$ cat config.mk
export PLATFORM = asap7
export DESIGN_NAME = spi_slave_shifter_flat
export DESIGN_NICKNAME = d
export VERILOG_FILES = /design/src/rtl/spi_slave_shifter_pkg.sv /design/src/rtl/spi_slave_shifter_if.sv /design/src/rtl/spi_slave_shifter_bit_counter.sv /design/src/rtl/spi_slave_shifter.sv /design/src/flat_wrapper.sv
export SDC_FILE = /design/constraint.sdc
export NUM_CORES = 1
export LEC_CHECK = 0
export BUFFER_PORTS_ARGS = -buffer_cell BUFx2_ASAP7_75t_R
export CAP_MARGIN = 10
export CORE_MARGIN = 3
export CORE_UTILIZATION = 56
export CORNER = BC
export CTS_BUF_LIST = BUFx16f_ASAP7_75t_R
export CTS_CLUSTER_DIAMETER = 30
export CTS_CLUSTER_SIZE = 16
export DETAILED_ROUTE_END_ITERATION = 16
export PLACE_DENSITY = 0.81
export SKIP_LAST_GASP = 1
export SLEW_MARGIN = 10
export SYNTH_ARGS = -nofsm -noshare
export SYNTH_HDL_FRONTEND = slang
export SYNTH_SLANG_ARGS = --single-unit
$ cat constraint.sdc
# times in ps, capacitances in fF
create_clock -name clk -period 235 [get_ports clk]
set_clock_uncertainty 10 [all_clocks]
set_input_delay 11.75 -clock clk [delete_from_list [all_inputs] [get_ports clk]]
set_output_delay 11.75 -clock clk [all_outputs]
set_load 0.5 [all_outputs]
$ cat src/rtl/spi_slave_shifter_pkg.sv
// Shared types and constants for the SPI mode-0 slave shifter.
// Optional build macro used by the datapath: SPI_LSB_FIRST_EN (LSB-first framing).
package spi_pkg;

   // Frame state: IDLE while chip select is high, ACTIVE while a frame runs.
   typedef enum logic {
      IDLE   = 1'b0,
      ACTIVE = 1'b1
   } spi_state_e;

   // Default word width.
   localparam int SPI_DATA_W_DEF = 8;

   // Widest word the idle-fill helper can describe.
   localparam int SPI_FILL_MAX_W = 64;

   // Word shifted out when no transmit data is offered: all ones in the
   // low 'width' bits. Callers truncate the result to their own width.
   function automatic logic [SPI_FILL_MAX_W-1:0] spi_idle_fill(input int width);
      if (width >= SPI_FILL_MAX_W)
         spi_idle_fill = '1;
      else
         spi_idle_fill = (64'd1 << width) - 64'd1;
   endfunction

endpackage

$ cat src/rtl/spi_slave_shifter_if.sv
// Bus bundle between the SPI slave shifter and its surroundings.
// The slave modport is the shifter's view; master is the SPI pins plus the
// downstream word interface as seen from outside.
interface spi_slave_shifter_if
   import spi_pkg::*;
#(
   parameter int DATA_W = SPI_DATA_W_DEF
);
   logic              cs_n;
   logic              sclk_posedge;
   logic              sclk_negedge;
   logic              mosi;
   logic              miso;
   logic              miso_oe;
   logic [DATA_W-1:0] tx_data;
   logic              tx_valid;
   logic              tx_ready;
   logic [DATA_W-1:0] rx_data;
   logic              rx_valid;
   logic              frame_abort;

   modport slave (
      input  cs_n, sclk_posedge, sclk_negedge, mosi, tx_data, tx_valid,
      output miso, miso_oe, tx_ready, rx_data, rx_valid, frame_abort
   );

   modport master (
      output cs_n, sclk_posedge, sclk_negedge, mosi, tx_data, tx_valid,
      input  miso, miso_oe, tx_ready, rx_data, rx_valid, frame_abort
   );

endinterface

$ cat src/rtl/spi_slave_shifter_bit_counter.sv
// Bit position counter for one SPI word: counts 0..DATA_W-1 and wraps.
// 'wrap' flags the enable that completes a word (combinational).
module spi_bit_counter
   import spi_pkg::*;
#(
   parameter int DATA_W = SPI_DATA_W_DEF,
   localparam int CNT_W = $clog2(DATA_W)
) (
   input  logic             clk,
   input  logic             rstn,
   input  logic             clr,
   input  logic             en,
   output logic [CNT_W-1:0] cnt,
   output logic             wrap
);

   localparam logic [CNT_W-1:0] LAST = CNT_W'(DATA_W - 1);

   assign wrap = en && (cnt == LAST);

   // Count received bits; clear wins over enable.
   always_ff @(posedge clk or negedge rstn) begin
      if (!rstn)
         cnt <= '0;
      else if (clr)
         cnt <= '0;
      else if (en)
         cnt <= (cnt == LAST) ? '0 : cnt + 1'b1;
   end

endmodule

$ cat src/rtl/spi_slave_shifter.sv
// SPI mode-0 slave datapath driven by single-cycle SCLK edge pulses in the
// clk domain. Receives MOSI words, transmits MISO words, frames on cs_n.
// Build macro SPI_LSB_FIRST_EN selects LSB-first order on both lines;
// without it words travel MSB-first.
module spi_slave_shifter
   import spi_pkg::*;
#(
   parameter int DATA_W = SPI_DATA_W_DEF,
   localparam int CNT_W = $clog2(DATA_W)
) (
   input logic                 clk,
   input logic                 rstn,
   spi_slave_shifter_if.slave  bus
);

   localparam logic [DATA_W-1:0] IDLE_FILL = DATA_W'(spi_idle_fill(DATA_W));

   spi_state_e        state_q, state_d;
   logic              word_done_q;
   logic [DATA_W-2:0] rx_shift_q;   // most recent DATA_W-1 bits; last bit completes the word
   logic [DATA_W-1:0] tx_shift_q;
   logic [DATA_W-1:0] rx_data_q;
   logic              rx_valid_q;
   logic              abort_q;

   logic              do_load;
   logic              do_shift_tx;
   logic              cnt_clr;
   logic              cnt_en;
   logic              cnt_wrap;
   logic              abort_d;
   logic [CNT_W-1:0]  bit_cnt;

   logic [DATA_W-1:0] rx_next;
   logic [DATA_W-1:0] tx_next;
   logic              tx_bit;

`ifdef SPI_LSB_FIRST_EN
   assign rx_next = {bus.mosi, rx_shift_q};
   assign tx_next = {1'b0, tx_shift_q[DATA_W-1:1]};
   assign tx_bit  = tx_shift_q[0];
`else
   assign rx_next = {rx_shift_q, bus.mosi};
   assign tx_next = {tx_shift_q[DATA_W-2:0], 1'b0};
   assign tx_bit  = tx_shift_q[DATA_W-1];
`endif

   spi_bit_counter #(.DATA_W(DATA_W)) u_bit_counter (
      .clk  (clk),
      .rstn (rstn),
      .clr  (cnt_clr),
      .en   (cnt_en),
      .cnt  (bit_cnt),
      .wrap (cnt_wrap)
   );

   // Next-state and per-cycle actions; cs_n beats SCLK, posedge beats negedge.
   always_comb begin
      state_d     = state_q;
      do_load     = 1'b0;
      do_shift_tx = 1'b0;
      cnt_clr     = 1'b0;
      cnt_en      = 1'b0;
      abort_d     = 1'b0;
      unique case (state_q)
         IDLE: begin
            if (!bus.cs_n) begin
               state_d = ACTIVE;
               do_load = 1'b1;
            end
         end
         ACTIVE: begin
            if (bus.cs_n) begin
               state_d = IDLE;
               cnt_clr = 1'b1;
               abort_d = (bit_cnt != '0);
            end else if (bus.sclk_posedge) begin
               cnt_en = 1'b1;
            end else if (bus.sclk_negedge) begin
               if (word_done_q)
                  do_load = 1'b1;
               else
                  do_shift_tx = 1'b1;
            end
         end
         default: state_d = IDLE;
      endcase
   end

   // Frame state, word-complete flag, received word and output pulses.
   always_ff @(posedge clk or negedge rstn) begin
      if (!rstn) begin
         state_q     <= IDLE;
         word_done_q <= 1'b0;
         rx_data_q   <= '0;
         rx_valid_q  <= 1'b0;
         abort_q     <= 1'b0;
      end else begin
         state_q    <= state_d;
         rx_valid_q <= cnt_wrap;
         abort_q    <= abort_d;
         if (cnt_clr || do_load)
            word_done_q <= 1'b0;
         else if (cnt_wrap)
            word_done_q <= 1'b1;
         if (cnt_wrap)
            rx_data_q <= rx_next;
      end
   end

   // Receive and transmit shift registers; a partial rx word is dropped on cs_n rise.
   always_ff @(posedge clk or negedge rstn) begin
      if (!rstn) begin
         rx_shift_q <= '0;
         tx_shift_q <= '0;
      end else begin
         if (cnt_clr)
            rx_shift_q <= '0;
         else if (cnt_en)
`ifdef SPI_LSB_FIRST_EN
            rx_shift_q <= rx_next[DATA_W-1:1];
`else
            rx_shift_q <= rx_next[DATA_W-2:0];
`endif
         if (do_load)
            tx_shift_q <= bus.tx_valid ? bus.tx_data : IDLE_FILL;
         else if (do_shift_tx)
            tx_shift_q <= tx_next;
      end
   end

   // tx_ready is combinational so the handshake completes on the loading edge.
   assign bus.tx_ready    = do_load && bus.tx_valid;
   assign bus.miso        = (state_q == ACTIVE) ? tx_bit : 1'b0;
   assign bus.miso_oe     = (state_q == ACTIVE);
   assign bus.rx_data     = rx_data_q;
   assign bus.rx_valid    = rx_valid_q;
   assign bus.frame_abort = abort_q;

endmodule
$ cat src/flat_wrapper.sv
// flat-port wrapper written by rule: the top's interface ports become plain ports
module spi_slave_shifter_flat import spi_pkg::*;
#(
   parameter int DATA_W = SPI_DATA_W_DEF,
   localparam int CNT_W = $clog2(DATA_W)
)
  (clk, rstn, bus_cs_n, bus_sclk_posedge, bus_sclk_negedge, bus_mosi, bus_tx_data, bus_tx_valid, bus_miso, bus_miso_oe, bus_tx_ready, bus_rx_data, bus_rx_valid, bus_frame_abort);
  spi_slave_shifter_if #(.DATA_W(DATA_W)) bus_i ();
  input logic clk;
  input logic rstn;
  input wire logic [$bits(bus_i.cs_n)-1:0] bus_cs_n;
  input wire logic [$bits(bus_i.sclk_posedge)-1:0] bus_sclk_posedge;
  input wire logic [$bits(bus_i.sclk_negedge)-1:0] bus_sclk_negedge;
  input wire logic [$bits(bus_i.mosi)-1:0] bus_mosi;
  input wire logic [$bits(bus_i.tx_data)-1:0] bus_tx_data;
  input wire logic [$bits(bus_i.tx_valid)-1:0] bus_tx_valid;
  output wire logic [$bits(bus_i.miso)-1:0] bus_miso;
  output wire logic [$bits(bus_i.miso_oe)-1:0] bus_miso_oe;
  output wire logic [$bits(bus_i.tx_ready)-1:0] bus_tx_ready;
  output wire logic [$bits(bus_i.rx_data)-1:0] bus_rx_data;
  output wire logic [$bits(bus_i.rx_valid)-1:0] bus_rx_valid;
  output wire logic [$bits(bus_i.frame_abort)-1:0] bus_frame_abort;
  assign bus_i.cs_n = bus_cs_n;
  assign bus_i.sclk_posedge = bus_sclk_posedge;
  assign bus_i.sclk_negedge = bus_sclk_negedge;
  assign bus_i.mosi = bus_mosi;
  assign bus_i.tx_data = bus_tx_data;
  assign bus_i.tx_valid = bus_tx_valid;
  assign bus_miso = bus_i.miso;
  assign bus_miso_oe = bus_i.miso_oe;
  assign bus_tx_ready = bus_i.tx_ready;
  assign bus_rx_data = bus_i.rx_data;
  assign bus_rx_valid = bus_i.rx_valid;
  assign bus_frame_abort = bus_i.frame_abort;
  spi_slave_shifter #(.DATA_W(DATA_W)) u_core (.clk(clk), .rstn(rstn), .bus(bus_i));
endmodule
Word level (Yosys, flattened, before mapping). Index checks and enable logic that the tools add are counted.

Latch bits: 0. Memories kept: 0. Memory bits (read-only): 0. Flip-flop bits (word level): 30. Bits in writable memories: 0. Bits of input ports: 15.

$add $sub $neg: 1. Bitwise logic cells: 1. Reduce and logical (&&, ||, !) cells: 7. Mux-type cells: 29. Magnitude comparators: 0. Shift operators: 0. Equality and inequality tests: 1. Divide/modulo/power cells: 0. Multipliers: 0.

Operator list (count): $mux 8 (3); $mux 1 (20); $mux 7 (2); $mux 3 (3); $reduce_bool 2->1 (3); $add 3x1->3 const B (1); $eq 3x3->1 const B (1); $reduce_bool 3->1 (1); $logic_and 1x1->1 (2); $pmux 1 s2 (1); $logic_or 1x1->1 (1); $not 1->1 (1).

Logic depth before layout (Yosys ltp). Gate-level depths: netlist of run 1.

Depth after elaboration: 7. Gate-level depth with buffers: 5. Mapped depth without buffers: 4.

Hierarchy. A second synthesis of run 1 with hierarchy kept.

Cells, all modules: 132. Area total of the unflattened synthesis: 21.476 um2.

Modules (own cells, without submodules): spi_slave_shifter (sequential area each 10.235 um2, cells each 114, instances 1, area an instance 18.910 um2); spi_bit_counter (sequential area each 1.137 um2, cells each 18, instances 1, area an instance 2.566 um2).

Worst setup path after synthesis of run 1. No wires, ideal clock.

Path kind: flip-flop to flip-flop. From: register u_core.u_bit_counter.cnt[0]. To: register u_core.word_done_q. Stages on the path, launching flop included: 6. Setup time: 14.8 ps. Path slack: 61.8 ps. Buffers on the path: 1. Required time: 210.2 ps. Arrival time: 148.4 ps. Clock period less this slack: 173.2 ps. Path through: DFFASRHQNx1 -> OR3x1 -> OR4x1 -> BUFx6f -> INVx8 -> OA211x2.

Longest elaborated chain between the ends: 3.

Ends and longest elaborated chain: start, declared (line spi_slave_shifter_bit_counter.sv:13) `output logic [CNT_W-1:0] cnt,`; start signal, assigned (line spi_slave_shifter_bit_counter.sv:28) `cnt <= (cnt == LAST) ? '0 : cnt + 1'b1;`; $eq 3x3->1 (line spi_slave_shifter_bit_counter.sv:19) `assign wrap = en && (cnt == LAST);`; $logic_and 1x1->1 (line spi_slave_shifter_bit_counter.sv:19); net u_core.cnt_wrap (line spi_slave_shifter.sv:30) `logic cnt_wrap;`; $reduce_bool 2->1 (no source line); end signal, assigned (line spi_slave_shifter.sv:94) `word_done_q <= 1'b0;`; end signal, assigned (line spi_slave_shifter.sv:103) `word_done_q <= 1'b0;`; end signal, assigned (line spi_slave_shifter.sv:105) `word_done_q <= 1'b1;`; end, declared (line spi_slave_shifter.sv:19) `logic word_done_q;`.

The timed path passes the listed nets, and every way through them passes these cells. A chain may end at the register's enable or synchronous reset.

Worst setup path in the final report of run 1.
From: register u_core.state_q, in the netlist u_core.bus.miso_oe. To: output bus_tx_ready.

Longest elaborated chain between the ends: 3.

Ends and longest elaborated chain: start, declared (line spi_slave_shifter.sv:18) `spi_state_e state_q, state_d;`; start signal, assigned (line spi_slave_shifter.sv:99) `state_q <= state_d;`; $not 1->1 (line spi_slave_shifter.sv:65) `unique case (state_q)`; $pmux 1 s2 (*) (line spi_slave_shifter.sv:65); $logic_and 1x1->1 (*) (line spi_slave_shifter.sv:133) `assign bus.tx_ready = do_load && bus.tx_valid;`; end, declared (line flat_wrapper.sv:19) `output wire logic [$bits(bus_i.tx_ready)-1:0] bus_tx_ready;`.

Mark *: on every way between the ends. The rest lies on a longest branch, timed or not.

==> results of run 1 <==
metrics by stage:
stage / setup WS [ps] / util, % / total power [W] / cell area (um^2) / cells
floorplan: 61.8 / - / 0.000258 / 22.8 / 170
global placement: 35.8 / 70.0 / 0.000279 / 25.6 / 236
detailed placement: 34.2 / 70.0 / 0.000281 / 25.6 / 236
CTS: 2.78 / 75.9 / 0.000568 / 27.8 / 249
global route: 5.04 / 76.5 / 0.000582 / 28.0 / 251
finish: 10.8 / 76.5 / 0.000567 / 28.0 / 251
logic make-up (layout without fill, tap and decap cells):
logic type	count (synthesis)	count (layout)	share of synthesized area [%]
simple gates	24	24	10.2
flops	30	30	52.8
other cells	1	30	0.203
compound gates	55	56	28.6
buf+inv	31	67	8.20
how the worst min path moves through the flow:
stage                                         to  slack [ps]  depth (start not counted)     start
after floorplan           u_core.bus.frame_abort         -15                          0      rstn
after global placement      u_core.rx_shift_q[0]          18                          3  bus_mosi
after detailed placement   u_core.bus.rx_data[4]          20                          1      rstn
after CTS                     u_core.bus.miso_oe           5                          3  bus_cs_n
after global routing          u_core.bus.miso_oe           6                          3  bus_cs_n
final                         u_core.bus.miso_oe           6                          3  bus_cs_n
layout make-up:
type | count | area (um^2) | area share, %
clock inverters | 3 | 0.190 | 0.678
clock buffers | 5 | 1.60 | 5.74
flip-flops and latches | 30 | 11.4 | 40.7
inverters | 25 | 1.24 | 4.43
repair buffers | 34 | 2.51 | 8.97
tie cells | 30 | 1.31 | 4.69
multi-input cells | 80 | 8.46 | 30.2
well taps | 44 | 1.28 | 4.59
sequential cells by signal (all words and copies together) (netlist names):
signal,flops
u_core.bus.miso_oe,1
u_core.word_done_q,1
u_core.bus.rx_data,8
u_core.tx_shift_q,8
u_core.rx_shift_q,7
u_core.bus.frame_abort,1
u_core.u_bit_counter.cnt,3
u_core.bus.rx_valid,1
cell usage in the layout, fill, tap and decap left out:
cell type	instances
AND3x1	1
INVx1	22
OA21x2	8
AO21x1	12
OAI21x1	3
OR4x1	2
OAI22x1	7
TIEHIx1	30
INVx3	2
BUFx3	2
AOI21x1	17
INVx8	1
BUFx2	32
NOR2x2	1
BUFx16f	5
NOR2x1	4
INVx2	3
OR3x1	3
DFFASRHQNx1	30
NAND2x1	3
OA211x2	9
AND2x2	10
repair_timing:
action,in CTS,in global routing
endpoints found under the setup margin,0,1
setup buffers,0,1
hold buffers,5,0
endpoints found under the hold margin,32,0
routing by layer:
layer	up-vias	wire length, um
M4	25	45
M6	0	0
M1	571	-
M7	-	0
M2	812	136
M5	0	35
M3	83	199
tightest hold or removal path, cell delays in order:
cell   delay [ps]
BUFx2          10
BUFx2          25
INVx1           9
power by group through the flow:
stage | logic, W | clock network [W] | registers, W
2_1_floorplan | 0.0000673 | 0 | 0.000191
3_3_place_gp | 0.0000868 | 0 | 0.000192
3_5_place_dp | 0.0000880 | 0 | 0.000193
4_1_cts | 0.0000901 | 0.000287 | 0.000191
5_1_grt | 0.0000965 | 0.000293 | 0.000192
6_report | 0.0000908 | 0.000285 | 0.000191
==> impl_metrics.py, run 1 <==
metrics = {
    "run_status": {
        "status": "completed",
    },
    "grt": {
        "track_usage_pct": 3.51,
        "grt_use_m3_pct": 6.61,
        "grt_pass1_vias": 1391,
        "grt_use_m2_pct": 6.35,
        "grt_use_m4_pct": 2.05,
        "gr-total-overflow": 0,
        "grt-busiest-layer": "M3",
        "grt_pass1_wl_um": 660,
        "grt_max_degree": 31,
    },
    "clocking": {
        "h-tree-depth": 2,
        "cts.repair.resized": 0,
        "numCtsBuffers": 5,
        "cts_tree": "done",
        "clkSinkCount": 30,
        "insertion_delay_ps": 31,
        "cts_root_buf": "BUFx16f",
        "clock_path_buffers": 2,
        "clk_pin_slew_ps": 7,
    },
    "logic_synthesis": {
        "synth.top_cells.by_area": "DFFASRHQNx1 (53%), AOI21x1 (8.7%), AO21x1 (4.9%), OA211x2 (4.9%), OAI22x1 (4.7%)",
        "syn_area_per_cell_um2": 0.153,
        "synth_cell_types": 22,
        "ys.flop_type": "DFFASRHQNx1",
        "synth_common_cells": "DFFASRHQNx1 (30), INVx1 (22), AOI21x1 (16), AO21x1 (12), AND2x2 (10)",
        "yosys.cell_count.top_type": "DFFASRHQNx1",
        "ys_async_sr_fraction_pct": 100,
        "netlist.top_cell.by_area": "DFFASRHQNx1",
        "ys_seq_area_share_pct": 52.8,
        "yosysWarnings": 1,
        "synth_cells": 141,
        "ys_ff_latch": 30,
        "synth_top_area_share_pct": 52.8,
        "netlist_area_um2": 21.5,
    },
    "timing": {
        "relSlewSlack_pct": 70.6,
        "timing.final.crit_share_pct": 95.4,
        "finalHoldViolations": 0,
        "min_period_ps": 224,
        "tightest_slew_ps": 94.1,
        "fmax_ghz": 4.46,
        "hold_slack_ps": 5.54,
        "finalMaxSlewViolations": 0,
        "rsz0062_at_grt": "false",
        "setup_viol": 0,
        "fin_tns_setup_ps": 0,
    },
    "setup_path": {
        "critPathMaxStageDelay_ps": 58,
        "crit_family": "compound AO/OA/AOI/OAI gates",
        "crit_fanout": 9,
        "rr_worst_depth": 4,
        "worst_setup_path_end_kind": "output pin",
        "r2r-start": "u_core.u_bit_counter.cnt[0]",
        "worstReg2RegEnd": "u_core.word_done_q",
        "crit_type": "flip-flop to output pin",
        "cp.arrival_ps": 202,
        "cp_slowest_cell": "DFFASRHQNx1",
        "crit_required_ps": 213,
        "endpoint": "bus_tx_ready",
        "ff2ff_setup_slack_ps": 32,
        "worstSetupPathDepth": 4,
        "crit_chain": "AOI21x1 > NOR2x2 > OA211x2 > BUFx2",
        "crit_path_start": "u_core.bus.miso_oe",
        "startpoint_type": "flip-flop",
        "crit_buf_inv": 1,
    },
    "power": {
        "switchingPower_w": 0.000152,
        "power.density_nw_per_um2": 20300,
        "pwr-share-clk_pct": 50.3,
        "p_int_w": 0.000415,
        "seqPwrFrac_pct": 33.7,
        "p_leak_nw": 14.1,
        "power_frac_comb_pct": 16.0,
        "p_sw_share_pct": 26.8,
        "ir_drop_v": 0.00739,
    },
    "cells_and_area": {
        "drive_gt1_share_pct": 35.3,
        "syn_to_final_growth_pct": 29.9,
        "n_antenna_cell": 0,
        "fillers": 176,
        "fin_nets": 221,
    },
    "routing": {
        "drc": 0,
        "vias": 1491,
        "vias_per_cell": 5.94,
        "wl_um": 416,
        "drtIter0Drc": 49,
        "drtAntennaViolNets": 0,
        "wire_per_inst_um": 1.66,
        "first_pass_iters": 2,
    },
    "floorplanning": {
        "chipWidth_um": 12.2,
        "initial_core_util_pct": 58.9,
        "coreArea_um2": 36.6,
        "die-area_um2": 149,
        "die-height_um": 12.2,
        "rows": 22,
        "io_pins": 28,
    },
    "place": {
        "post-dp-hpwl_um": 316,
        "port_buffers": 27,
        "place_congestion": 0.485,
    },
    "min_path": {
        "min_path_type": "input port to flip-flop",
    },
    "job": {
        "cap_violations": 0,
    },
}
Power figures use the tool's default switching activity.
==> run 2: changes to the inputs <==
- CORE_UTILIZATION: 56 -> 60
- PLACE_DENSITY: 0.81 -> 0.85
- clock period: 235 -> 285 ps (I/O delays scaled with it)
==> run 2 against run 1 <==
The flow now finishes with violations (hold timing). Routed wire length up 6.3%. Cell count down 2.4%. Non-clock buffer count down 3. Critical path depth up 1. Largest cell class unchanged. Clock power down 16%. Die area down 3.4%. Flip-flop and latch count unchanged. Via count up 0.20%. First-iteration DRC count down 35%.
==> impl_metrics.py, run 2 (synthesis gave the netlist of run 1 again) <==
metrics = {
    "clocking": {
        "h-tree-depth": 2,
        "insertion_delay_ps": 31,
        "cts_root_buf": "BUFx16f",
        "cts.repair.resized": 0,
        "cts_hold_buf": 3,
        "cts_tree": "done",
        "postCtsSetupRepairBufs": 0,
        "numCtsBuffers": 5,
        "clock_path_buffers": 2,
        "clk_pin_slew_ps": 8,
        "clkSinkCount": 30,
    },
    "timing": {
        "hold_slack_ps": -2.45,
        "min_period_ps": 238,
        "fmax_ghz": 4.20,
        "finalHoldViolations": 6,
        "tightest_slew_ps": 99.1,
        "rsz0062_at_grt": "false",
        "finalMaxSlewViolations": 0,
        "fin_tns_setup_ps": 0,
        "relSlewSlack_pct": 69.0,
        "timing.final.crit_share_pct": 83.6,
        "setup_viol": 0,
    },
    "grt": {
        "gr-total-overflow": 0,
        "grt_use_m2_pct": 8.00,
        "grt_use_m4_pct": 2.08,
        "track_usage_pct": 3.85,
        "grt_use_m3_pct": 6.79,
        "grt_pass1_vias": 1465,
        "grt_max_degree": 31,
        "grt-busiest-layer": "M2",
        "grt_pass1_wl_um": 722,
    },
    "routing": {
        "vias": 1494,
        "drtIter0Drc": 32,
        "first_pass_iters": 2,
        "drtAntennaViolNets": 0,
        "drc": 0,
        "wl_um": 442,
        "wire_per_inst_um": 1.80,
        "vias_per_cell": 6.10,
    },
    "setup_path": {
        "r2r-start": "u_core.u_bit_counter.cnt[1]",
        "worstSetupPathDepth": 5,
        "crit_family": "compound AO/OA/AOI/OAI gates",
        "rr_worst_depth": 4,
        "crit_required_ps": 261,
        "critPathMaxStageDelay_ps": 38,
        "crit_path_start": "u_core.bus.miso_oe",
        "cp.arrival_ps": 214,
        "crit_type": "flip-flop to output pin",
        "worst_setup_path_end_kind": "output pin",
        "crit_chain": "BUFx3 > AOI21x1 > NOR2x2 > OA211x2 > BUFx2",
        "startpoint_type": "flip-flop",
        "crit_fanout": 13,
        "crit_buf_inv": 2,
        "cp_slowest_cell": "DFFASRHQNx1",
    },
    "power": {
        "seqPwrFrac_pct": 33.4,
        "power_frac_comb_pct": 15.8,
        "ir_drop_v": 0.00566,
        "power.density_nw_per_um2": 17000,
        "power.total_w": 0.000470,
        "switchingPower_w": 0.000129,
        "p_leak_nw": 14.0,
        "p_sw_share_pct": 27.3,
        "pwr-share-clk_pct": 50.8,
        "p_int_w": 0.000342,
    },
    "cells_and_area": {
        "drive_gt1_share_pct": 34.5,
        "final_cell_mix": "BUFx2 (30), DFFASRHQNx1 (30), TIEHIx1 (30), INVx1 (22), AOI21x1 (16)",
        "fin_nets": 217,
        "n_antenna_cell": 0,
        "syn_to_final_growth_pct": 28.1,
    },
    "floorplanning": {
        "io_pins": 28,
        "die-height_um": 12.0,
        "coreArea_um2": 33.7,
        "rows": 21,
        "initial_core_util_pct": 63.9,
        "die-area_um2": 144,
        "chipWidth_um": 12.0,
    },
    "min_path": {
        "min_path_type": "input port to asynchronous set/reset pin",
    },
    "place": {
        "post-dp-hpwl_um": 332,
        "port_buffers": 27,
        "place_congestion": 0.498,
    },
    "job": {
        "cap_violations": 0,
    },
    "run_status": {
        "violations": "hold timing",
        "status": "complete, but fails checks",
    },
}
==> run 2: cell count changes in the layout (fill, tap and decap cells not counted) <==
cell	previous run	this run
AOI21x1	17	16
INVx3	2	1
BUFx3	2	1
INVx4	0	1
BUFx2	32	30
==> run 2: power by group through the flow <==
stage | Combinational (W) | Clock [W] | Sequential [W]
6_report | 0.0000744 | 0.000239 | 0.000157
4_1_cts | 0.0000746 | 0.000239 | 0.000157
3_3_place_gp | 0.0000719 | 0 | 0.000158
2_1_floorplan | 0.0000555 | 0 | 0.000157
5_1_grt | 0.0000787 | 0.000246 | 0.000158
3_5_place_dp | 0.0000735 | 0 | 0.000159
==> run 2: path summary, 6_finish.rpt <==
kind | endpoint | slack (ps)
worst max-delay path | bus_tx_ready | 47
worst min-delay path | u_core.tx_shift_q[4] | -2
worst max register to register | u_core.word_done_q | 82
worst min register to register | u_core.tx_shift_q[0] | 30
max in group asynchronous | u_core.tx_shift_q[1] | 243
min in group clk | u_core.rx_shift_q[0] | 0.8
==> run 2: metal layers <==
metal  share of wire, %  wire (um)
M7                    0          0
M6                    0          0
M5                  7.7         34
M4                   12         55
M3                   46        202
M2                   34        150
==> run 2: area by class of cell <==
cell class	instances	area (um^2)
multi-input cells	79	8.34
inverters	25	1.24
repair buffers	31	2.27
well taps	42	1.22
clock buffers	5	1.60
clock inverters	3	0.204
tie cells	30	1.31
fillers	150	6.11
flip-flops and latches	30	11.4
==> run 2: stage by stage <==
stage          worst slack, ps  cell area [um^2]  hold slack, ps  std cells  util (%)
4_1_cts                   47.2              27.6          0.0496        245      81.9
5_1_grt                   37.6              27.6            1.02        245      81.9
3_3_place_gp              85.1              25.5            20.7        234      75.8
3_5_place_dp              82.0              25.5            21.2        234      75.8
2_1_floorplan              112              22.8           -12.7        170         -
6_report                  46.7              27.6           -2.45        245      81.9
